==> src/rtl/axis_pkg.sv <==
// rtl/axis_pkg.sv - shared types and helpers for AXI-Stream arbitration blocks
package axis_pkg;

  typedef enum logic {
    IDLE = 1'b0,
    BUSY = 1'b1
  } arb_state_t;

  localparam int AXIS_DATA_WIDTH_DFLT = 64;
  localparam int STRB_W = AXIS_DATA_WIDTH_DFLT / 8;

  // Index width for a port count; a single port still needs one bit.
  function automatic int grant_w(input int ports_nr);
    return (ports_nr > 1) ? $clog2(ports_nr) : 1;
  endfunction

endpackage

==> src/rtl/rr_select.sv <==
// rtl/rr_select.sv - combinational rotate-priority encoder
// Picks the first set request after 'last', wrapping modulo PORTS_NR.
module rr_select #(
  parameter int PORTS_NR = 4,
  parameter int GRANT_W  = 2
) (
  input  logic [PORTS_NR-1:0] req,
  input  logic [GRANT_W-1:0]  last,
  output logic [GRANT_W-1:0]  grant,
  output logic                any
);

  int              idx;
  logic [GRANT_W-1:0] idx_w;

  always_comb begin
    grant = '0;
    any   = 1'b0;
    idx   = 0;
    idx_w = '0;
    for (int i = 1; i <= PORTS_NR; i++) begin
      idx   = (int'(last) + i) % PORTS_NR;
      idx_w = GRANT_W'(idx);
      if (!any && req[idx_w]) begin
        any   = 1'b1;
        grant = idx_w;
      end
    end
  end

endmodule

==> src/rtl/axis_rr_arbiter.sv <==
// rtl/axis_rr_arbiter.sv - N:1 AXI-Stream round-robin arbiter with packet locking
// Define AXIS_ARB_STATUS_EN to add grant_o, busy_o and per-port packet counters.
module axis_rr_arbiter
  import axis_pkg::*;
#(
  parameter int AXIS_DATA_WIDTH = 64,
  parameter int PORTS_NR        = 4
) (
  input  logic                                  clk_i,
  input  logic                                  rst_i,
  input  logic [PORTS_NR-1:0]                   s_axis_tvalid,
  input  logic [PORTS_NR*AXIS_DATA_WIDTH-1:0]   s_axis_tdata,
  input  logic [PORTS_NR*AXIS_DATA_WIDTH/8-1:0] s_axis_tstrb,
  input  logic [PORTS_NR-1:0]                   s_axis_tlast,
  output logic [PORTS_NR-1:0]                   s_axis_tready,
  output logic                                  m_axis_tvalid,
  output logic [AXIS_DATA_WIDTH-1:0]            m_axis_tdata,
  output logic [AXIS_DATA_WIDTH/8-1:0]          m_axis_tstrb,
  output logic                                  m_axis_tlast,
  input  logic                                  m_axis_tready
`ifdef AXIS_ARB_STATUS_EN
  ,
  output logic [grant_w(PORTS_NR)-1:0]          grant_o,
  output logic                                  busy_o,
  output logic [PORTS_NR*16-1:0]                pkt_cnt_o
`endif
);

  localparam int GW         = grant_w(PORTS_NR);
  localparam int STRB_WIDTH = AXIS_DATA_WIDTH / 8;

  arb_state_t           state, state_nxt;
  logic [GW-1:0]        grant, grant_nxt;
  logic [GW-1:0]        last, last_nxt;
  logic [GW-1:0]        rr_grant;
  logic                 rr_any;
  logic                 sel_valid, sel_last, sel_ready, accept;
  logic [AXIS_DATA_WIDTH-1:0] sel_data;
  logic [STRB_WIDTH-1:0]      sel_strb;

  rr_select #(
    .PORTS_NR (PORTS_NR),
    .GRANT_W  (GW)
  ) u_rr_select (
    .req   (s_axis_tvalid),
    .last  (last),
    .grant (rr_grant),
    .any   (rr_any)
  );

  // Only the granted port is ever looked at; the rest may carry anything.
  assign sel_valid = s_axis_tvalid[grant];
  assign sel_last  = s_axis_tlast[grant];
  assign sel_data  = s_axis_tdata[grant*AXIS_DATA_WIDTH +: AXIS_DATA_WIDTH];
  assign sel_strb  = s_axis_tstrb[grant*STRB_WIDTH +: STRB_WIDTH];
  assign sel_ready = (state == BUSY) && (!m_axis_tvalid || m_axis_tready);
  assign accept    = sel_ready && sel_valid;

  always_comb begin
    s_axis_tready        = '0;
    s_axis_tready[grant] = sel_ready;
  end

  always_ff @(posedge clk_i or posedge rst_i) begin
    if (rst_i) begin
      state <= IDLE;
      grant <= '0;
      last  <= GW'(PORTS_NR - 1);
    end else begin
      state <= state_nxt;
      grant <= grant_nxt;
      last  <= last_nxt;
    end
  end

  always_comb begin
    state_nxt = state;
    grant_nxt = grant;
    last_nxt  = last;
    case (state)
      IDLE: begin
        if (rr_any) begin
          grant_nxt = rr_grant;
          state_nxt = BUSY;
        end
      end
      BUSY: begin
        if (accept && sel_last) begin
          last_nxt  = grant;
          state_nxt = IDLE;
        end
      end
      default: state_nxt = IDLE;
    endcase
  end

  always_ff @(posedge clk_i or posedge rst_i) begin
    if (rst_i) begin
      m_axis_tvalid <= 1'b0;
      m_axis_tdata  <= '0;
      m_axis_tstrb  <= '0;
      m_axis_tlast  <= 1'b0;
    end else if (accept) begin
      m_axis_tvalid <= 1'b1;
      m_axis_tdata  <= sel_data;
      m_axis_tstrb  <= sel_strb;
      m_axis_tlast  <= sel_last;
    end else if (m_axis_tready) begin
      m_axis_tvalid <= 1'b0;
    end
  end

`ifdef AXIS_ARB_STATUS_EN
  logic [15:0] pkt_cnt [PORTS_NR];

  always_ff @(posedge clk_i or posedge rst_i) begin
    if (rst_i) begin
      for (int i = 0; i < PORTS_NR; i++) pkt_cnt[i] <= '0;
    end else begin
      for (int i = 0; i < PORTS_NR; i++) begin
        if (accept && sel_last && (grant == GW'(i))) pkt_cnt[i] <= pkt_cnt[i] + 16'd1;
      end
    end
  end

  for (genvar g = 0; g < PORTS_NR; g++) begin : g_cnt
    assign pkt_cnt_o[g*16 +: 16] = pkt_cnt[g];
  end

  assign grant_o = grant;
  assign busy_o  = (state == BUSY);
`endif

endmodule
==> config.mk <==
export PLATFORM = ihp-sg13g2
export DESIGN_NAME = axis_rr_arbiter
export DESIGN_NICKNAME = d
export VERILOG_FILES = /design/src/rtl/axis_pkg.sv /design/src/rtl/rr_select.sv /design/src/rtl/axis_rr_arbiter.sv
export SDC_FILE = /design/constraint.sdc
export NUM_CORES = 1
export LEC_CHECK = 0
export ABC_CLOCK_PERIOD_IN_PS = 1850
export BUFFER_PORTS_ARGS = -buffer_cell sg13g2_buf_2
export CAP_MARGIN = 30
export CELL_PAD_IN_SITES_DETAIL_PLACEMENT = 1
export CELL_PAD_IN_SITES_GLOBAL_PLACEMENT = 2
export CORE_MARGIN = 20
export CORE_UTILIZATION = 26
export CTS_CLUSTER_SIZE = 8
export DETAILED_ROUTE_END_ITERATION = 8
export PLACE_DENSITY = 0.91
export SLEW_MARGIN = 40
export SYNTH_ARGS = -nofsm -noshare
export SYNTH_HDL_FRONTEND = slang
export SYNTH_SLANG_ARGS = --single-unit
==> constraint.sdc <==
create_clock -name clk_i -period 1.85 [get_ports clk_i]
set_input_delay 0.37 -clock clk_i [delete_from_list [all_inputs] [get_ports clk_i]]
set_output_delay 0.37 -clock clk_i [all_outputs]
set_load 0.05 [all_outputs]
==> results of run 1 <==
==> power by group through the flow <==
stage | registers [W] | clock network, W | logic (W)
2_1_floorplan | 0.00513 | 0 | 0.00360
6_report | 0.00389 | 0.00183 | 0.00613
3_5_place_dp | 0.00392 | 0 | 0.00619
5_1_grt | 0.00397 | 0.00193 | 0.00644
4_1_cts | 0.00391 | 0.00187 | 0.00619
3_3_place_gp | 0.00391 | 0 | 0.00614
==> routing by layer <==
metal,global-route usage,up-vias,part of all wire
Metal5,0,-,0
Metal4,0,0,0.0044
Metal3,0.130,14,0.48
Metal2,0.181,1852,0.52
Metal1,-,2164,-
==> final timing paths <==
path	cells past startpoint	to	slack, ns
min	2	m_axis_tlast	0.30
max	4	s_axis_tready[1]	0.25
max reg2reg	5	m_axis_tdata[62]	0.34
min in group asynchronous	2	m_axis_tdata[25]	0.32
max in group asynchronous	4	m_axis_tdata[54]	1.09
min reg2reg	2	m_axis_tlast	0.30
==> critical path, stage by stage, from the launching register on <==
cell and delay (ns):
dfrbpq_1 0.26, buf_1 0.26, inv_1 0.11, nor3_1 0.12, buf_2 0.18
==> cell type report <==
cell class | count | area (um2) | share of cell area
Sequential cell | 79 | 3870 | 0.297
Clock inverter | 1 | 5.44 | 0.000418
Timing Repair Buffer | 435 | 3960 | 0.304
Inverter | 5 | 29.0 | 0.00223
Clock buffer | 17 | 749 | 0.0575
Multi-Input combinational cell | 175 | 4420 | 0.339
==> flip-flops by register name (all words and copies together) (netlist names) <==
signal,count
grant,2
last,2
m_axis_tdata,64
m_axis_tlast,1
m_axis_tstrb,8
m_axis_tvalid,1
state,1
==> cell usage in the layout, fill, tap and decap left out, types with 3 or more instances in the layout <==
cell and n:
buf_8 3, dfrbpq_1 79, nand2_1 5, mux2_1 75, mux4_1 74, buf_1 40
nor2_1 6, buf_16 16, buf_4 11, buf_2 382, inv_1 5, a21oi_1 4
==> through the flow <==
stage	hold slack [ns]	setup WS (ns)
final	0.297	0.249
after global routing	0.299	0.106
after CTS	0.299	0.193
after detailed placement	0.296	0.303
after global placement	0.282	0.305
after floorplan	0.319	0.372
==> cells by family after synthesis <==
| family | after synthesis | synth area share |
|---|---|---|
| muxes | 149 | 0.472 |
| DFF | 79 | 0.437 |
| buffers and inverters | 32 | 0.0637 |
| and+or+nand+nor | 18 | 0.0168 |
| AOI/OAI and AO/OA | 8 | 0.0102 |
==> impl_metrics.toml, run 1 <==
[status]
run_status = "complete, but fails checks"
violations_in_the_final_reports = "fanout limit"

[worst_hold_path]
min-delay-start = "m_axis_tlast"
hp-class = "reg2reg"

[routing]
drtPass1Iterations = 4
drt_iter0_drc = 151
drt-total-wl_mm = 29.8
routed-wl-metal3_mm = 14.2
drc_errors = 0
routed_wire_length_per_instance_um = 41.8
detailed_routed_wire_length_on_metal4_um = 130
route.vias.total = 4030
routed_via_density = 5.66
wl_metal2_mm = 15.5
drt.antenna.violating_nets = 0

[yosys]
yosys.area.top_type_share = 0.437
synth_warnings = 1
post_synth_most_frequent_cells = "dfrbpq_1, mux2_1, mux4_1, buf_2, buf_16"
synth_sequential_area_ratio = 0.437
syn-mean-instance-area_um2 = 31.0
syn_nets = 585
ys.flop_type = "dfrbpq_1"
synth.cell_area_um2 = 8850
synthDominantAreaCellType = "dfrbpq_1"
synth_seq_cells = 79
synth.top_cells.by_area = "dfrbpq_1, mux4_1, mux2_1, buf_16, buf_2"
synth.most_common_cell = "dfrbpq_1"
synth.lib_cells_used.distinct = 19
synthesis.instances = 286

[grt]
grt_overflow = 0
grt_first_pass_wirelength_mm = 41.4
grt_util_all_layers = 0.0765
number_of_antenna_violations_at_the_first_check_in_global_routing = 0
grt_start_max_net_pins = 17
first_global_vias = 4757

[power_and_ir_drop]
p_int_w = 0.00797
power.share.combinational = 0.517
power_density_nw_per_um2 = 908
leakagePower_nw = 1320
net_load_switching_power_w = 0.00387
clock_power_share = 0.155
post-layout-total-power_w = 0.0118
ir_drop_mv = 6.89
seq_power_share = 0.328
switching_share = 0.327

[timing]
post-route-period-util = 0.865
drv_fanout = 1
hold_viol_final = 0
setup_repair_after_global_routing_missed_its_margin = "no"
timing_worst_slew_pin_value_ns = 0.358
timing.slew.headroom = 0.857
achievable-frequency_mhz = 625
timing.clock.skew_ns = 0.00542
number_of_max_slew_violations_in_the_final_report = 0
period_minus_slack_ns = 1.60
setup_total_negative_slack_ns = 0
finalSetupViolCount = 0

[cells_and_area]
filler_cells = 2258
final_core_util = 0.390
stdcell_area_um2 = 13000
final_nets = 1012
ratio_of_cells_with_drive_above_1_in_the_final_layout = 0.581
diodes = 0
area.growth.synth_to_final_pct = 47.2
final_cells = 712

[placement]
place_area_um2 = 12300
placed_cells = 694
hpwlAfterDp_mm = 26.6
place_congestion = 0.645
port_buffers = 376

[critical_path]
critical_path.endpoint_type = "output pin"
crit_arrival_ns = 1.23
crit_fanout = 8
crit-reg2reg-launch = "grant[1]"
critPathLaunchType = "flip-flop"
setup.worst_path.class = "reg2out"
crit_start = "grant[0]"
critical_path_required_ns = 1.48

[floorplanning]
core_um2 = 33400
floorplan.die.height_um = 225
floorplan.tapcells = 0
cell_rows = 48
dieWidth_um = 225
initial_utilization = 0.265
boundaryPins = 377
die-area_um2 = 50400

[clock_network]
clock_path_buffers = 2
cts_hold_repair.buffers = 0
cts.repair_timing.setup_buffer_count = 0
htree_num_levels = 4
cts.clk_slew.worst_paths_ns = 0.03
cts_tree = "done"
cts_resized = 0
worstSkewPairLatency_ns = 0.30
cts_root_buffer = "buf_8"
tritoncts_num_sinks = 79
cts_buffers = 17

[job]
max_capacitance_violation_total = 0
Power figures use the tool's default switching activity.
==> run 2: changes to the inputs <==
--- a/config.mk
+++ b/config.mk
@@ -15,4 +15,5 @@
 export CTS_CLUSTER_SIZE = 8
 export DETAILED_ROUTE_END_ITERATION = 8
+export MAX_ROUTING_LAYER = Metal4
 export PLACE_DENSITY = 0.91
 export SLEW_MARGIN = 40
==> constraint.sdc (replaced) <==
create_clock -name clk_i -period 1.85 [get_ports clk_i]
set_input_delay 0.37 -clock clk_i [delete_from_list [all_inputs] [get_ports clk_i]]
set_output_delay 0.37 -clock clk_i [all_outputs]
set_load 0.1 [all_outputs]
==> run 2 against run 1 <==
  * The flow still finishes with violations (fanout limit)
  * Power up 12%
  * Combinational power up 23%
  * Via count up 0.72%
  * Clock-buffer cell count unchanged
  * Fmax down 1.5%
  * Critical endpoint unchanged
  * Largest cell class unchanged
==> impl_metrics.toml, run 2 (synthesized netlist as in run 1, its figures left out) <==
[cells_and_area]
largest_registers = "m_axis_tdata x64, m_axis_tstrb x8"
final_core_util = 0.388
diodes = 0
multi_input_area_um2 = 4420
ff_latch_area_um2 = 3870
final_nets = 1011
ratio_of_cells_with_drive_above_1_in_the_final_layout = 0.570
final_cells = 711
filler_cells = 2265
leading_cell_type_in_the_layout_fill_and_taps_excluded = "buf_2"
register_with_the_most_flip_flops = "m_axis_tdata"
largest_register_ff_count = 64
layout.cells.most_common_list = "buf_2, dfrbpq_1, mux2_1"
area.growth.synth_to_final_pct = 46.4

[routing]
route.vias.total = 4059
drt.antenna.violating_nets = 0
drt_iter0_drc = 264
routed_wire_length_per_instance_um = 42.9
routed_via_density = 5.71
drt-total-wl_mm = 30.5
drtPass1Iterations = 4
drc_errors = 0

[clock_network]
tritoncts_num_sinks = 79
cts_tree = "done"
cts_root_buffer = "buf_8"
cts.clk_slew.worst_paths_ns = 0.03
cts_buffers = 17
cts_resized = 0
htree_num_levels = 4
cts_hold_repair.buffers = 0
clock_path_buffers = 2
cts.repair_timing.setup_buffer_count = 0
worstSkewPairLatency_ns = 0.29

[timing]
timing.clock.skew_ns = 0.00307
hold_viol_final = 0
finalSetupViolCount = 0
timing.slew.headroom = 0.842
achievable-frequency_mhz = 615
period_minus_slack_ns = 1.63
setup_repair_after_global_routing_missed_its_margin = "no"
drv_fanout = 1
setup_total_negative_slack_ns = 0
post-route-period-util = 0.879
final_critical_path_setup_slack_ns = 0.225
number_of_max_slew_violations_in_the_final_report = 0
timing_worst_slew_pin_value_ns = 0.396

[placement]
hpwlAfterDp_mm = 27.3
place_congestion = 0.802
port_buffers = 376
placed_cells = 693
dp_slack_ns = 0.274

[power_and_ir_drop]
ir_drop_mv = 7.89
post-layout-total-power_w = 0.0133
power.share.combinational = 0.570
net_load_switching_power_w = 0.00538
clock_power_share = 0.137
leakagePower_nw = 1320
power_density_nw_per_um2 = 1020
switching_share = 0.405
p_int_w = 0.00790
seq_power_share = 0.293

[grt]
groute.layer.metal3.usage = 0.133
grt_overflow = 0
groute.layer.metal4.usage = 0.00216
number_of_antenna_violations_at_the_first_check_in_global_routing = 0
grt_most_used_layer = "Metal2"
grt_start_max_net_pins = 17
grt_util_all_layers = 0.109
first_global_vias = 4833
globalRoutemetal2Util = 0.184
grt_first_pass_wirelength_mm = 42.4

[floorplanning]
floorplan.die.height_um = 225
initial_utilization = 0.265
boundaryPins = 377
dieWidth_um = 225
cell_rows = 48
floorplan.tapcells = 0
core_um2 = 33400
die-area_um2 = 50400

[critical_path]
crit_fanout = 8
critical_path.endpoint_type = "output pin"
crit_arrival_ns = 1.26
setup.worst_path.class = "reg2out"
critical_path_required_ns = 1.48
register_to_register_path_setup_slack_ns = 0.43
critPathLaunchType = "flip-flop"

[job]
max_capacitance_violation_total = 0

[status]
run_status = "complete, but fails checks"
violations_in_the_final_reports = "fanout limit"

[worst_hold_path]
hp-class = "reg2reg"
## run 2: changes by cell type in the layout (fill, tap and decap cells not counted), sizes merged
cell | previous run | this run
buf | 452 | 451
## run 2: layer usage
layer   up-vias  routed length, um
Metal5        -                  0
Metal4        0                373
Metal3       43              14400
Metal2     1862              15800
Metal1     2154                  -
## run 2: final timing paths
check                      cells past startpoint    startpoint               end
setup / recovery                               4      grant[1]  s_axis_tready[1]
hold / removal                                 2  m_axis_tlast      m_axis_tlast
setup reg to reg                               4      grant[1]  m_axis_tdata[57]
hold reg to reg                                2  m_axis_tlast      m_axis_tlast
max in group asynchronous                      4         rst_i  m_axis_tdata[50]
min in group asynchronous                      2         rst_i  m_axis_tdata[25]
## run 2: final cells by class
cell class | count | area share
clock buffers | 17 | 0.0578
clock inverters | 1 | 0.000420
inverters | 5 | 0.00224
multi-input cells | 175 | 0.341
flip-flops and latches | 79 | 0.299
repair buffers | 434 | 0.300
## run 2: per-stage QoR
step	hold WS [ns]	instance area, um2
2_1_floorplan	0.319	8860
3_3_place_gp	0.308	12200
3_5_place_dp	0.309	12200
4_1_cts	0.313	13000
5_1_grt	0.323	13000
6_report	0.313	13000
## run 2: worst max-delay path: stages (launching register included)
cell	delay [ns]
dfrbpq_1	0.24
buf_2	0.17
buf_1	0.15
nor3_1	0.14
buf_2	0.25
## run 2: power by group through the flow
stage               clock network [W]  registers (W)  logic, W
finish                        0.00182        0.00389   0.00757
CTS                           0.00186        0.00392   0.00764
detailed placement                  0        0.00393   0.00764
global placement                    0        0.00392   0.00757
global route                  0.00192        0.00399   0.00788
floorplan                           0        0.00657   0.00367
==> run 3: changes to the inputs <==
CELL_PAD_IN_SITES_DETAIL_PLACEMENT = not set   (was 1)
CELL_PAD_IN_SITES_GLOBAL_PLACEMENT = not set   (was 2)
CORE_UTILIZATION = 40   (was 26)
==> run 3 against run 2 <==
  * The flow still finishes with violations (fanout limit)
  * Register-to-register slack got worse by 0.08 ns
  * Critical path type unchanged
  * Worst setup slack improved by 0.0037 ns
  * First-iteration DRC count decreased by 6.8%
  * Worst hold slack got worse by 0.016 ns
  * Largest cell class unchanged
==> impl_metrics.toml, run 3 (synthesized netlist as in run 1, its figures left out) <==
[cells_and_area]
diodes = 0
ratio_of_cells_with_drive_above_1_in_the_final_layout = 0.577
final_nets = 1007
largest_registers = "m_axis_tdata x64, m_axis_tstrb x8"
area.growth.synth_to_final_pct = 45.8
largest_register_ff_count = 64
layout.cells.most_common_list = "buf_2, dfrbpq_1, mux2_1"
final_cells = 707
filler_cells = 1002
register_with_the_most_flip_flops = "m_axis_tdata"
stdcell_area_um2 = 12900
leading_cell_type_in_the_layout_fill_and_taps_excluded = "buf_2"

[critical_path]
crit_fanout = 7
critical_path.endpoint_type = "output pin"
register_to_register_path_setup_slack_ns = 0.35
crit_arrival_ns = 1.25
critical_path_required_ns = 1.48
slowest_stage = "buf_2"
worst_path_dominant_cell_family = "buffers and inverters"
worstPathCellList = "buf_1, inv_1, nor3_1, buf_2"
max_stage_delay_ns = 0.25
setup.worst_path.class = "reg2out"
r2r.worst_path.cells = 4
crit-reg2reg-launch = "grant[1]"
critPathLaunchType = "flip-flop"
regToRegEndpoint = "m_axis_tdata[24]"
cp.buffers_inverters = 3

[job]
max_capacitance_violation_total = 0

[clock_network]
cts_buffers = 17
clock_path_buffers = 2
cts_root_buffer = "buf_8"
cts_resized = 0
cts.clk_slew.worst_paths_ns = 0.03
cts_hold_repair.buffers = 0
htree_num_levels = 4
worstSkewPairLatency_ns = 0.29
tritoncts_num_sinks = 79
cts.repair_timing.setup_buffer_count = 0
cts_tree = "done"

[routing]
drtPass1Iterations = 4
route.vias.total = 4398
drt-total-wl_mm = 28.3
drt_iter0_drc = 246
drc_errors = 0
routed_wire_length_per_instance_um = 40.1
drt.antenna.violating_nets = 0
routed_via_density = 6.22

[grt]
grt_first_pass_wirelength_mm = 40.6
grt_start_max_net_pins = 17
number_of_antenna_violations_at_the_first_check_in_global_routing = 0
grt_overflow = 0
grt_util_all_layers = 0.144
first_global_vias = 4711

[status]
violations_in_the_final_reports = "fanout limit"
run_status = "complete, but fails checks"

[worst_hold_path]
hp-class = "reg2reg"
hold_critical_path_depth = 2
min-delay-start = "m_axis_tlast"
end_of_the_worst_hold_path = "m_axis_tlast"

[placement]
place_area_um2 = 12200
port_buffers = 376
hpwlAfterDp_mm = 25.2
place_congestion = 0.845
placed_cells = 689

[timing]
post-route-period-util = 0.877
period_minus_slack_ns = 1.62
drv_fanout = 1
timing_worst_slew_pin_value_ns = 0.382
achievable-frequency_mhz = 617
timing.clock.skew_ns = 0.00147
finalSetupViolCount = 0
timing.slew.headroom = 0.848
hold_viol_final = 0
setup_repair_after_global_routing_missed_its_margin = "no"
number_of_max_slew_violations_in_the_final_report = 0

[power_and_ir_drop]
power_density_nw_per_um2 = 1020
leakagePower_nw = 652
ir_drop_mv = 10.3

[floorplanning]
cell_rows = 38
initial_utilization = 0.416
dieWidth_um = 189
die-area_um2 = 35600
core_um2 = 21300
boundaryPins = 377
floorplan.tapcells = 0
floorplan.die.height_um = 189
==> run 3: cell types whose count changed in the layout (fill, tap and decap cells not counted) <==
cell | before | now
buf_2 | 381 | 387
buf_4 | 4 | 2
buf_8 | 2 | 1
buf_1 | 48 | 41
==> run 3: layout make-up <==
class / count / area (um2) / share of cell area
sequential: 79 / 3870 / 0.300
clock buffer: 17 / 749 / 0.0580
multi-input combinational: 175 / 4420 / 0.342
inverter: 5 / 29.0 / 0.00225
clock inverter: 1 / 5.44 / 0.000422
timing repair buffer: 430 / 3840 / 0.297
==> run 3: through the flow <==
stage	setup slack, ns	setup TNS, ns	hold WS (ns)	utilization	total power (W)
after floorplan	-0.0739	-0.148	0.319	-	0.0102
after global placement	0.360	0	0.284	0.571	0.0112
after detailed placement	0.291	0	0.288	0.571	0.0114
after CTS	0.212	0	0.296	0.606	0.0133
after global routing	0.133	0	0.322	0.606	0.0137
final	0.228	0	0.297	0.606	0.0132
==> run 3: worst max-delay path by stage <==
stage,start,to,slack [ns],depth (start not counted)
after floorplan,m_axis_tvalid,s_axis_tready[0],-0.07,3
after global placement,s_axis_tvalid[3],m_axis_tdata[46],0.36,6
after detailed placement,s_axis_tvalid[3],m_axis_tdata[46],0.29,6
after CTS,grant[0],s_axis_tready[1],0.21,4
after global routing,grant[0],s_axis_tready[1],0.13,4
final,grant[0],s_axis_tready[1],0.23,4
==> run 3: tightest hold or removal path, cell delays in order (launching register included) <==
cell and delay [ns]:
dfrbpq_1 0.18, nand2_1 0.04, nand2_1 0.04
==> run 3: routing by layer <==
metal   vias to the layer above  routed length, um  track usage
Metal5                        -                  0            -
Metal2                     2102              15200        0.267
Metal3                      152              12200        0.158
Metal4                        0                920      0.00162
Metal1                     2144                  -            -
==> run 3: report_power, final <==
part | switching [W] | total, W | internal, W
logic | 0.00448 | 0.00750 | 0.00303
clock network | 0.000529 | 0.00182 | 0.00129
registers | 0.000324 | 0.00389 | 0.00356
